--- config.mk ---
export PLATFORM = asap7
export DESIGN_NAME = mem_access_stage
export DESIGN_NICKNAME = d
export VERILOG_FILES = /design/src/rtl/mem_access_stage.sv
export SDC_FILE = /design/constraint.sdc
export NUM_CORES = 1
export LEC_CHECK = 0
export ABC_CLOCK_PERIOD_IN_PS = 700
export BUFFER_PORTS_ARGS = -buffer_cell BUFx2_ASAP7_75t_R
export CAP_MARGIN = 25
export CORE_ASPECT_RATIO = 2
export CORE_UTILIZATION = 30
export CORNER = BC
export DETAILED_ROUTE_END_ITERATION = 7
export GPL_TIMING_DRIVEN = 0
export PLACE_DENSITY = 0.5
export SYNTH_ARGS = -nofsm -noshare
export SYNTH_HDL_FRONTEND = slang
export SYNTH_SLANG_ARGS = --single-unit
--- constraint.sdc ---
# times in ps, capacitances in fF
create_clock -name clk -period 700 [get_ports clk]
set_input_delay 140 -clock clk [delete_from_list [all_inputs] [get_ports clk]]
set_output_delay 140 -clock clk [all_outputs]
set_load 5 [all_outputs]
--- src/rtl/mem_access_stage.sv ---
// mem_access_stage -- memory-access stage of the five-stage RISC-V core.
//
// Takes the EX/ME register fields and runs a request/acknowledge transaction
// on the data-memory bus for loads and stores. Store data is lane-replicated
// and byte enables are derived from the access size and low address bits.
// Load data is lane-selected and sign- or zero-extended. The front of the
// pipeline is stalled while a transaction is outstanding. Results are
// registered into the ME/WB boundary.
//
// Parameters:
//   TIMEOUT  REQ cycles allowed without dmem_ack before abort (0 = no timeout)
//   TO_W     timeout counter width
//
// Ports:
//   clk, rst                 clock, asynchronous active-high reset
//   *_in                     EX/ME register fields
//   dmem_req/we/addr/be/wdata  registered data-memory request
//   dmem_ack, dmem_rdata     memory response (rdata valid with ack)
//   mem_stall                combinational hold for EX/ME and earlier stages
//   *_out                    ME/WB register fields
//   bus_err_out              transaction aborted by timeout
//   misalign_out             misaligned access trapped
//
// Optional feature: define MISALIGN_TRAP_EN to detect misaligned half/word
// accesses (no bus request, flagged in ME/WB). Without it misalign_out is 0
// and the offending low address bits are ignored.

module mem_access_stage #(
  parameter int TIMEOUT = 255,
  parameter int TO_W    = 8
) (
  input  logic        clk,
  input  logic        rst,
  input  logic [31:0] alu_result_in,
  input  logic [31:0] write_data_in,
  input  logic [31:0] pcPlus4_in,
  input  logic [4:0]  rd_in,
  input  logic        reg_write_in,
  input  logic [1:0]  result_sel_in,
  input  logic        mem_read_in,
  input  logic        mem_write_en_in,
  input  logic        mem_sign_in,
  input  logic [1:0]  mem_length_in,
  output logic        dmem_req,
  output logic        dmem_we,
  output logic [31:0] dmem_addr,
  output logic [3:0]  dmem_be,
  output logic [31:0] dmem_wdata,
  input  logic        dmem_ack,
  input  logic [31:0] dmem_rdata,
  output logic        mem_stall,
  output logic [31:0] load_data_out,
  output logic [31:0] alu_result_out,
  output logic [31:0] pcPlus4_out,
  output logic [4:0]  rd_out,
  output logic        reg_write_out,
  output logic [1:0]  result_sel_out,
  output logic        bus_err_out,
  output logic        misalign_out
);

  typedef enum logic {S_IDLE, S_REQ} state_e;

  // The counter holds the REQ cycles already spent without ack, so the
  // TIMEOUT-th REQ cycle is the last one before the abort.
  localparam logic [TO_W-1:0] TO_LAST = (TIMEOUT == 0) ? '0 : TO_W'(TIMEOUT - 1);
  localparam logic            TO_EN   = (TIMEOUT != 0);

  state_e           state_q, state_d;
  logic [TO_W-1:0]  to_cnt_q, to_cnt_d;
  logic             dmem_req_q, dmem_req_d;
  logic             dmem_we_q, dmem_we_d;
  logic [31:0]      dmem_addr_q, dmem_addr_d;
  logic [3:0]       dmem_be_q, dmem_be_d;
  logic [31:0]      dmem_wdata_q, dmem_wdata_d;
  logic             sign_q, sign_d;
  logic [1:0]       len_q, len_d;
  logic [1:0]       lo_q, lo_d;
  logic [31:0]      load_data_q, load_data_d;
  logic [31:0]      alu_result_q, alu_result_d;
  logic [31:0]      pc_plus4_q, pc_plus4_d;
  logic [4:0]       rd_q, rd_d;
  logic             reg_write_q, reg_write_d;
  logic [1:0]       result_sel_q, result_sel_d;
  logic             bus_err_q, bus_err_d;
  logic             misalign_q, misalign_d;

  logic access, misalign, start, ack_hit, timeout_hit;

  function automatic logic [3:0] store_be(input logic [1:0] len, input logic [1:0] lo);
    case (len)
      2'b00:   return 4'b0001 << lo;
      2'b01:   return lo[1] ? 4'b1100 : 4'b0011;
      default: return 4'b1111;
    endcase
  endfunction

  function automatic logic [31:0] store_wdata(input logic [1:0] len, input logic [31:0] wd);
    case (len)
      2'b00:   return {4{wd[7:0]}};
      2'b01:   return {2{wd[15:0]}};
      default: return wd;
    endcase
  endfunction

  function automatic logic [31:0] load_fmt(input logic [1:0] len, input logic [1:0] lo,
                                           input logic sgn, input logic [31:0] rdata);
    logic [7:0]  b;
    logic [15:0] h;
    case (lo)
      2'b00:   b = rdata[7:0];
      2'b01:   b = rdata[15:8];
      2'b10:   b = rdata[23:16];
      default: b = rdata[31:24];
    endcase
    h = lo[1] ? rdata[31:16] : rdata[15:0];
    case (len)
      2'b00:   return {{24{sgn & b[7]}}, b};
      2'b01:   return {{16{sgn & h[15]}}, h};
      default: return rdata;
    endcase
  endfunction

  always_comb begin
    access   = mem_read_in | mem_write_en_in;
    misalign = 1'b0;
`ifdef MISALIGN_TRAP_EN
    misalign = (state_q == S_IDLE) & access &
               (((mem_length_in == 2'b01) & alu_result_in[0]) |
                (mem_length_in[1] & (alu_result_in[1:0] != 2'b00)));
`endif
    start       = (state_q == S_IDLE) & access & ~misalign;
    ack_hit     = (state_q == S_REQ) & dmem_ack;
    timeout_hit = TO_EN & (state_q == S_REQ) & ~dmem_ack & (to_cnt_q == TO_LAST);
    // Gated by rst so the stall drops as soon as reset asserts.
    mem_stall   = ~rst & (start | ((state_q == S_REQ) & ~dmem_ack & ~timeout_hit));
  end

  always_comb begin
    state_d      = state_q;
    to_cnt_d     = to_cnt_q;
    dmem_req_d   = dmem_req_q;
    dmem_we_d    = dmem_we_q;
    dmem_addr_d  = dmem_addr_q;
    dmem_be_d    = dmem_be_q;
    dmem_wdata_d = dmem_wdata_q;
    sign_d       = sign_q;
    len_d        = len_q;
    lo_d         = lo_q;
    load_data_d  = load_data_q;
    alu_result_d = alu_result_q;
    pc_plus4_d   = pc_plus4_q;
    rd_d         = rd_q;
    reg_write_d  = reg_write_q;
    result_sel_d = result_sel_q;
    bus_err_d    = bus_err_q;
    misalign_d   = misalign_q;

    // Bus side: latch the formatted request once, hold it through REQ.
    if (start) begin
      state_d      = S_REQ;
      to_cnt_d     = '0;
      dmem_req_d   = 1'b1;
      dmem_we_d    = mem_write_en_in;
      dmem_addr_d  = {alu_result_in[31:2], 2'b00};
      dmem_be_d    = mem_write_en_in ? store_be(mem_length_in, alu_result_in[1:0]) : 4'b1111;
      dmem_wdata_d = store_wdata(mem_length_in, write_data_in);
      sign_d       = mem_sign_in;
      len_d        = mem_length_in;
      lo_d         = alu_result_in[1:0];
    end else if (ack_hit || timeout_hit) begin
      state_d    = S_IDLE;
      to_cnt_d   = '0;
      dmem_req_d = 1'b0;
    end else if (state_q == S_REQ) begin
      to_cnt_d = to_cnt_q + 1'b1;
    end

    // ME/WB side: bubble while stalled, otherwise capture the instruction.
    if (mem_stall) begin
      reg_write_d = 1'b0;
      rd_d        = 5'd0;
      bus_err_d   = 1'b0;
      misalign_d  = 1'b0;
    end else begin
      alu_result_d = alu_result_in;
      pc_plus4_d   = pcPlus4_in;
      rd_d         = rd_in;
      reg_write_d  = reg_write_in;
      result_sel_d = result_sel_in;
      bus_err_d    = 1'b0;
      misalign_d   = 1'b0;
      if (ack_hit && !dmem_we_q) begin
        load_data_d = load_fmt(len_q, lo_q, sign_q, dmem_rdata);
      end
      if (timeout_hit) begin
        load_data_d = 32'd0;
        reg_write_d = 1'b0;
        bus_err_d   = 1'b1;
      end
      if (misalign) begin
        load_data_d = 32'd0;
        reg_write_d = 1'b0;
        misalign_d  = 1'b1;
      end
    end
  end

  always_ff @(posedge clk or posedge rst) begin
    if (rst) begin
      state_q      <= S_IDLE;
      to_cnt_q     <= '0;
      dmem_req_q   <= 1'b0;
      dmem_we_q    <= 1'b0;
      dmem_addr_q  <= 32'd0;
      dmem_be_q    <= 4'd0;
      dmem_wdata_q <= 32'd0;
      sign_q       <= 1'b0;
      len_q        <= 2'd0;
      lo_q         <= 2'd0;
      load_data_q  <= 32'd0;
      alu_result_q <= 32'd0;
      pc_plus4_q   <= 32'd0;
      rd_q         <= 5'd0;
      reg_write_q  <= 1'b0;
      result_sel_q <= 2'd0;
      bus_err_q    <= 1'b0;
      misalign_q   <= 1'b0;
    end else begin
      state_q      <= state_d;
      to_cnt_q     <= to_cnt_d;
      dmem_req_q   <= dmem_req_d;
      dmem_we_q    <= dmem_we_d;
      dmem_addr_q  <= dmem_addr_d;
      dmem_be_q    <= dmem_be_d;
      dmem_wdata_q <= dmem_wdata_d;
      sign_q       <= sign_d;
      len_q        <= len_d;
      lo_q         <= lo_d;
      load_data_q  <= load_data_d;
      alu_result_q <= alu_result_d;
      pc_plus4_q   <= pc_plus4_d;
      rd_q         <= rd_d;
      reg_write_q  <= reg_write_d;
      result_sel_q <= result_sel_d;
      bus_err_q    <= bus_err_d;
      misalign_q   <= misalign_d;
    end
  end

  assign dmem_req       = dmem_req_q;
  assign dmem_we        = dmem_we_q;
  assign dmem_addr      = dmem_addr_q;
  assign dmem_be        = dmem_be_q;
  assign dmem_wdata     = dmem_wdata_q;
  assign load_data_out  = load_data_q;
  assign alu_result_out = alu_result_q;
  assign pcPlus4_out    = pc_plus4_q;
  assign rd_out         = rd_q;
  assign reg_write_out  = reg_write_q;
  assign result_sel_out = result_sel_q;
  assign bus_err_out    = bus_err_q;
  assign misalign_out   = misalign_q;

endmodule

; ---- Yosys cells after proc, flatten, opt, wreduce, memory -nomap -nowiden
; Cells that the tools add are included.
[word_totals]
reg_bits = 186
inputBits = 144
output_inout_bits = 177
word_cells = 69
[classes]
addsub = 1
eq_ne = 5
shifts = 1
n_mux = 21
bitwise_logic = 15
n_reduce_logical = 10
[ops]
columns = op, count
row1 = one-hot mux 32 bit (2 select lines), 2
row2 = two-way mux 32 bit, 2
row3 = two-way mux 8 bit, 5
row4 = one-hot mux 8 bit (3 select lines), 1
row5 = two-way mux 16 bit, 1
row6 = adder 8 x 1 -> 8 bit (second input constant), 1
row7 = AND 1 bit, 8
row8 = == test 8 bit (second input constant), 1
row9 = two-way mux 4 bit, 2
row10 = one-hot mux 4 bit (2 select lines), 1
row11 = == test 2 x 1 -> 1 bit (second input constant), 3
row12 = zero test 2 bit, 3
row13 = two-way mux 1 bit, 6
row14 = two-way mux 5 bit, 1
row15 = NOT 1 bit, 5
row16 = nonzero test 2 bit, 2
row17 = left shift 1 x 2 -> 4 bit (first input constant), 1
row18 = nonzero test 3 bit, 1
row19 = == test 2 bit (second input constant), 1
row20 = OR 1 bit, 2
row21 = AND reduction 2 bit, 1
row22 = logical AND 1 bit, 1
row23 = zero test 1 bit, 1
row24 = logical OR 1 bit, 1

; ---- Longest topological paths before layout
; Gate-level depths: netlist of run 1.
[depth]
depth_word = 12
depth_mapped = 9
ltp_nobuf = 6

; ---- Worst setup path before layout of run 1
; Ideal clock, no wire load.
[synth_path]
path_kind = input to output
start = input mem_write_en_in
end = output mem_stall
t_arrival_ps = 259.5
required_ps = 560.0
path_slack_ps = 300.5
cell_stages = 7
n_path_buf = 2
cell_sequence = NOR2x1 > NOR2x1 > AOI21x1 > OR2x6 > INVx3 > BUFx6f > BUFx6f
[synth_between]
elab_chain_len = 4
[synth_rtl]
columns = element, line
row1 = "start, declared", 41  ; input logic mem_write_en_in,
row2 = OR 1 bit, 125  ; access = mem_read_in | mem_write_en_in;
row3 = AND 1 bit, 132  ; start = (state_q == S_IDLE) & access & ~misalign;
row4 = OR 1 bit, 136  ; mem_stall = ~rst & (start | ((state_q == S_REQ) & ~dmem_ack & ~timeout_hit));
row5 = AND 1 bit, 136
row6 = "end, declared", 51  ; output logic mem_stall,
; Every way passes these cells.

; ---- Final worst setup path of run 1
; Same ends and word-level chain as after synthesis.

==> impl_metrics.toml, run 1 <==
[floorplanning]
start_util = 0.304
core_area_um2 = 444
die_area_um2 = 544
die_width_um = 17.0
rows = 110
ioPinCount = 321
die_h_um = 32.0

[placement]
place.gp.congestion = 0.608
dp_cells = 1692
port_buffers = 316
dp.final_hpwl_um = 3220

[final_layout]
antenna_cells = 0
layout.cells.non_filler = 1724
n_fill_cell = 2453
multi_input_area_um2 = 50.0
areaGrowthSynthToFinish_pct = 34.5
fin_nets = 1635
regArea_um2 = 70.5
drive_gt1_frac = 0.429

[synth]
synth_area_um2 = 135
synth-seq-cells = 186
syn_inst = 966
yosys_warnings = 1
ys_types = 31
synth_seq_area_share = 0.522
avgSynthCellArea_um2 = 0.140
async_flop_share = 1.00
synthFlopType = "DFFASRHQNx1"

[timing]
tns_ps = 0
fin_crit_sh = 0.663
grt_setup_unrepaired = "no"
finClkSkew_ps = 7.97
final-hold-violation-count = 0
slew_headroom = 0.537
final.min_clock_period_ps = 464
fmax_mhz = 2150
tightest_slew_ps = 148
finalMaxSlewViolations = 0
finalSetupViolCount = 0

[flow_run]
max-cap-violations = 0

[detailed_routing]
wl_um = 4110
drt.antenna.violating_nets = 0
wl_per_cell_um = 2.38
drc = 0
drt-initial-drc-count = 186
viasPerCell = 6.25
wl_m3_um = 1980
dr.pass1.iters = 4
wl_m4_um = 467
dr_total_vias = 10800
wl_m2_um = 1490

[clock_network]
clk_latency_ps = 64
htreeDepth = 4
clockBufferDepth = 2
cts_setup_buffers = 0
numClockSinks = 186
postCtsResizedCells = 0
hold_buffers = 0
cts_root_buf = "BUFx8"
cts_buffers = 17
tritoncts = "built"
clk_pin_slew_worst_paths_ps = 13

[worst_setup_path]
cp_top_family = "buffers and inverters"
crit_chain = "BUFx2 > NOR2x1 > NOR2x1 > AOI21x1 > OR2x6 > INVx3 > BUFx6f > BUFx6f > BUFx2"
cp_slowest_cell = "AOI21x1"
cp-end-kind = "primary output"
critical_path_buf_inv_count = 5
cp-start-kind = "primary input"
reg2reg_depth = 7
critPathKind = "primary input to primary output"
r2r_start = "to_cnt_q[4]$_DFFE_PP0P_"
r2r_setup_slack_ps = 442
crit_fanout = 10
arrival_ps = 324
cpPeakStageDelay_ps = 28
rr_endpoint = "pcPlus4_out[22]$_DFFE_PP0N_"
crit_required_ps = 560

[grt]
use_m2 = 0.191
m4_usage = 0.0419
grt_pass1_vias = 10300
grt_start_max_net_pins = 59
overflow = 0
grtUsageTotal = 0.0908
m3_usage = 0.182
busiest_layer = "M2"
grt_pass1_wl_um = 6020

[worst_hold_path]
min_to = "load_data_out[4]$_DFFE_PP0P_"
min_from = "load_data_out[4]$_DFFE_PP0P_"
holdCritPathClass = "flip-flop to flip-flop"
whs_path_depth = 1

[power_and_ir_drop]
peakVddDrop_mv = 2.94
powerDensity_mw_per_mm2 = 9980
p_leak_nw = 84.6

[outcome]
status = "finished clean"
registers in the layout, indices dropped and copies added (netlist names):
| register | flops |
|---|---|
| bus_err_out | 1 |
| reg_write_out | 1 |
| rd_out | 5 |
| dmem_be | 4 |
| dmem_req | 1 |
| to_cnt_q | 8 |
| dmem_addr | 30 |
| alu_result_out | 32 |
| lo_q | 2 |
| dmem_wdata | 32 |
| pcPlus4_out | 32 |
| dmem_we | 1 |
| load_data_out | 32 |
| result_sel_out | 2 |
| len_q | 2 |
| sign_q | 1 |
metrics by stage:
step	power [mW]	area [µm²]	worst slack [ps]	utilization	hold slack, ps
2_1_floorplan	1.17	143	184	-	37.3
3_3_place_gp	1.39	173	43.2	0.389	38.5
3_5_place_dp	1.39	174	235	0.391	38.7
4_1_cts	1.83	182	234	0.409	39.0
5_1_grt	1.87	182	224	0.409	39.7
6_report	1.81	182	236	0.409	38.8
metal layers:
metal / part of all wire / up-vias
M3: 0.48 / 695
M7: 0 / -
M2: 0.36 / 5935
M6: 0 / 0
M4: 0.11 / 138
M5: 0.043 / 2
M1: - / 4012
synth_stat cells, types with 5 or more instances:
library cell	instances	area, µm²
NOR2x1	7	0.612
AO221x1	22	3.21
OR3x1	58	5.07
OA21x2	130	13.3
OR2x2	26	2.27
BUFx3	5	0.437
AO21x1	98	8.57
OA211x2	42	4.90
OAI22x1	17	2.48
AND2x2	24	2.10
INVx1	216	9.45
NAND2x1	32	2.80
DFFASRHQNx1	186	70.5
AOI21x1	15	1.75
AND3x1	8	0.700
BUFx2	56	4.08
where the power goes:
part	switching [mW]	internal, mW	total [mW]
clock network	0.186	0.255	0.441
logic	0.481	0.320	0.801
registers	0.0485	0.522	0.570
total	0.716	1.10	1.81
cells by family after synthesis:
group / count (synthesis) / share of synthesized area
AND/OR/NAND/NOR: 160 / 0.105
flip-flops: 186 / 0.522
XOR/XNOR: 2 / 0.00237
other: 2 / 0.000647
buffers and inverters: 282 / 0.108
AO/OA/AOI/OAI: 334 / 0.263
worst max path at each step:
stage	from	endpoint	slack [ps]	cells past startpoint
after floorplan	rst	alu_result_out[0]$_DFFE_PP0N_	184	2
after global placement	rst	alu_result_out[10]$_DFFE_PP0N_	43	3
after detailed placement	mem_write_en_in	mem_stall	235	9
after CTS	mem_write_en_in	mem_stall	234	9
after global routing	mem_write_en_in	mem_stall	224	9
final	mem_write_en_in	mem_stall	236	9
area by class of cell:
| type | instances | area share |
|---|---|---|
| flip-flops and latches | 186 | 0.388 |
| multi-input cells | 496 | 0.275 |
| repair buffers | 319 | 0.132 |
| inverters | 217 | 0.0526 |
| tie cells | 189 | 0.0455 |
| well taps | 220 | 0.0353 |
| clock buffers | 20 | 0.0324 |
| plain buffers | 65 | 0.0278 |
| clock inverters | 12 | 0.0114 |
layout by cell type (no fill, tap or decap), types with 3 or more instances in the layout:
master,synthesis,final
AO22x1,3,3
BUFx8,0,3
DFFASRHQNx1,186,186
OR3x1,58,58
AND2x2,24,24
BUFx3,5,5
TIELOx1,1,3
AOI21x1,15,15
OA21x2,130,130
BUFx16f,0,19
AO221x1,22,22
AO21x1,98,98
INVx1,216,215
OAI22x1,17,17
AO32x1,3,3
BUFx2,56,372
AND3x1,8,8
INVx3,1,4
TIEHIx1,1,186
OA211x2,42,42
NAND2x1,32,32
NOR2x1,7,7
INVx5,0,4
OR2x2,26,26
worst register-to-register path, delay by kind of cell, from the launching register on:
family | cells | stage delay (ps)
buf+inv | 2 | 60
compound gates | 3 | 55
simple gates | 2 | 76
flops | 1 | 49
Power figures use the tool's default switching activity.
==> run 2, diff against run 1 <==
--- a/config.mk
+++ b/config.mk
@@ -5,7 +5,7 @@
 export SDC_FILE = /design/constraint.sdc
 export NUM_CORES = 1
 export LEC_CHECK = 0
-export ABC_CLOCK_PERIOD_IN_PS = 700
+export ABC_CLOCK_PERIOD_IN_PS = 410
 export BUFFER_PORTS_ARGS = -buffer_cell BUFx2_ASAP7_75t_R
 export CAP_MARGIN = 25
 export CORE_ASPECT_RATIO = 2
@@ -13,7 +13,7 @@
 export CORNER = BC
 export DETAILED_ROUTE_END_ITERATION = 7
 export GPL_TIMING_DRIVEN = 0
-export PLACE_DENSITY = 0.5
+export PLACE_DENSITY = 0.51
 export SYNTH_ARGS = -nofsm -noshare
 export SYNTH_HDL_FRONTEND = slang
 export SYNTH_SLANG_ARGS = --single-unit
==> constraint.sdc (replaced) <==
# times in ps, capacitances in fF
create_clock -name clk -period 410 [get_ports clk]
set_input_delay 82 -clock clk [delete_from_list [all_inputs] [get_ports clk]]
set_output_delay 82 -clock clk [all_outputs]
set_load 5 [all_outputs]
==> run 2 against run 1 <==
Effect of this change:
- cell area decreased by 0.75%
- sequential power up 71%
- die area stayed put
- first-iteration DRC count rose by 25%
- largest power group unchanged
- sequential share of layout area up 0.29 points
- setup slack worse by 210 ps
- via count rose by 0.91%
- total power increased by 69%
- clock-buffer cell count unchanged
- core utilization decreased by 0.31 points
==> impl_metrics.toml, run 2 (synthesis gave the netlist of run 1 again) <==
[outcome]
status = "finished clean"

[clock_network]
htreeDepth = 4
cts_setup_buffers = 0
cts_buffers = 17
postCtsResizedCells = 0
hold_buffers = 0
clk_pin_slew_worst_paths_ps = 11
clockBufferDepth = 2
cts_root_buf = "BUFx8"
tritoncts = "built"
numClockSinks = 186
clk_latency_ps = 61

[detailed_routing]
viasPerCell = 6.32
wl_m4_um = 451
drc = 0
wl_m2_um = 1490
wl_per_cell_um = 2.37
wl_um = 4090
drt.antenna.violating_nets = 0
dr.pass1.iters = 4
dr_total_vias = 10900
drt-initial-drc-count = 232
wl_m3_um = 1960

[floorplanning]
rows = 110
die_width_um = 17.0
die_area_um2 = 544
start_util = 0.304
die_h_um = 32.0
ioPinCount = 321
core_area_um2 = 444

[worst_hold_path]
whs_path_depth = 2
holdCritPathClass = "primary input to flip-flop"

[grt]
grt_start_max_net_pins = 68
grt_pass1_vias = 10400
grt_pass1_wl_um = 6060
overflow = 0
grtUsageTotal = 0.0913

[power_and_ir_drop]
powerDensity_mw_per_mm2 = 17000
power.total_mw = 3.06
peakVddDrop_mv = 4.78
p_leak_nw = 83.8

[worst_setup_path]
cp_top_family = "simple AND/OR/NAND/NOR gates"
arrival_ps = 303
cpPeakStageDelay_ps = 50
cp_num_cells = 8
critical_path_buf_inv_count = 4
path_common_cell = "BUFx6f"
r2r_setup_slack_ps = 154
crit_fanout = 10
cp_slowest_cell = "DFFASRHQNx1"
crit_required_ps = 328
reg2reg_depth = 7
cp-start-kind = "flip-flop"
crit_chain = "OR4x1 > OR5x1 > AOI21x1 > OR2x6 > INVx3 > BUFx6f > BUFx6f > BUFx2"
critPathKind = "flip-flop to primary output"
cp-end-kind = "primary output"

[timing]
tightest_slew_ps = 152
final-hold-violation-count = 0
hold-worst-slack_ps = 30.7
finalMaxSlewViolations = 0
slew_headroom = 0.524
tns_ps = 0
finalSetupViolCount = 0
grt_setup_unrepaired = "no"
fin_crit_sh = 0.940
fmax_mhz = 2600
finClkSkew_ps = 5.06
final.min_clock_period_ps = 385

[final_layout]
antenna_cells = 0
drive_gt1_frac = 0.428
layout.cells.non_filler = 1722
fin_nets = 1634
areaGrowthSynthToFinish_pct = 33.5
final_common_cell = "BUFx2"
final_cell_mix = "BUFx2 (374), INVx1 (215), DFFASRHQNx1 (186), TIEHIx1 (186), OA21x2 (130)"

[placement]
port_buffers = 316
place.gp.congestion = 0.602
dp.final_hpwl_um = 3190
dp_cells = 1691

[flow_run]
max-cap-violations = 0
## run 2: routing by layer
layer,vias to the layer above,GRT usage,share of wire
M1,4009,-,-
M2,6051,0.191,0.36
M4,157,0.0433,0.11
M5,2,0.0313,0.046
M3,661,0.183,0.48
M7,-,0,0
M6,0,0,0
## run 2: worst register-to-register path, stage delays in order, from the launching register on
cell and delay [ps]:
DFFASRHQNx1 50, OR4x1 34, OR5x1 42, AOI21x1 22
BUFx2 31, BUFx3 30, OA21x2 21, AO21x1 11
## run 2: worst paths after layout
| kind | from | end |
|---|---|---|
| max | to_cnt_q[4]$_DFFE_PP0P_ | mem_stall |
| min | rd_in[0] | rd_out[0]$_DFF_PP0_ |
| max reg2reg | to_cnt_q[4]$_DFFE_PP0P_ | pcPlus4_out[15]$_DFFE_PP0N_ |
| min reg2reg | load_data_out[13]$_DFFE_PP0P_ | load_data_out[13]$_DFFE_PP0P_ |
| max in group asynchronous | rst | pcPlus4_out[24]$_DFFE_PP0N_ |
| min in group asynchronous | rst | result_sel_out[1]$_DFFE_PP0N_ |
## run 2: layout make-up
class | instances | area (µm²)
fill | 2478 | 264
clock buffer | 20 | 5.63
sequential | 186 | 70.5
inverter | 217 | 9.56
buffer | 65 | 5.04
tap | 220 | 6.42
multi-input combinational | 496 | 50.0
timing repair buffer | 318 | 23.7
clock inverter | 11 | 1.27
tie | 189 | 8.27
## run 2: through the flow
stage / utilization / setup slack (ps) / cell area, µm²
2_1_floorplan: - / 126 / 143
3_3_place_gp: 0.389 / 43.6 / 173
3_5_place_dp: 0.390 / 58.2 / 173
4_1_cts: 0.406 / 18.0 / 180
5_1_grt: 0.406 / 8.28 / 180
6_report: 0.406 / 24.7 / 180
## run 2: power by group
| group | total [mW] | switching (mW) | internal (mW) |
|---|---|---|---|
| Clock | 0.718 | 0.309 | 0.409 |
| Combinational | 1.37 | 0.822 | 0.545 |
| Sequential | 0.975 | 0.0829 | 0.892 |
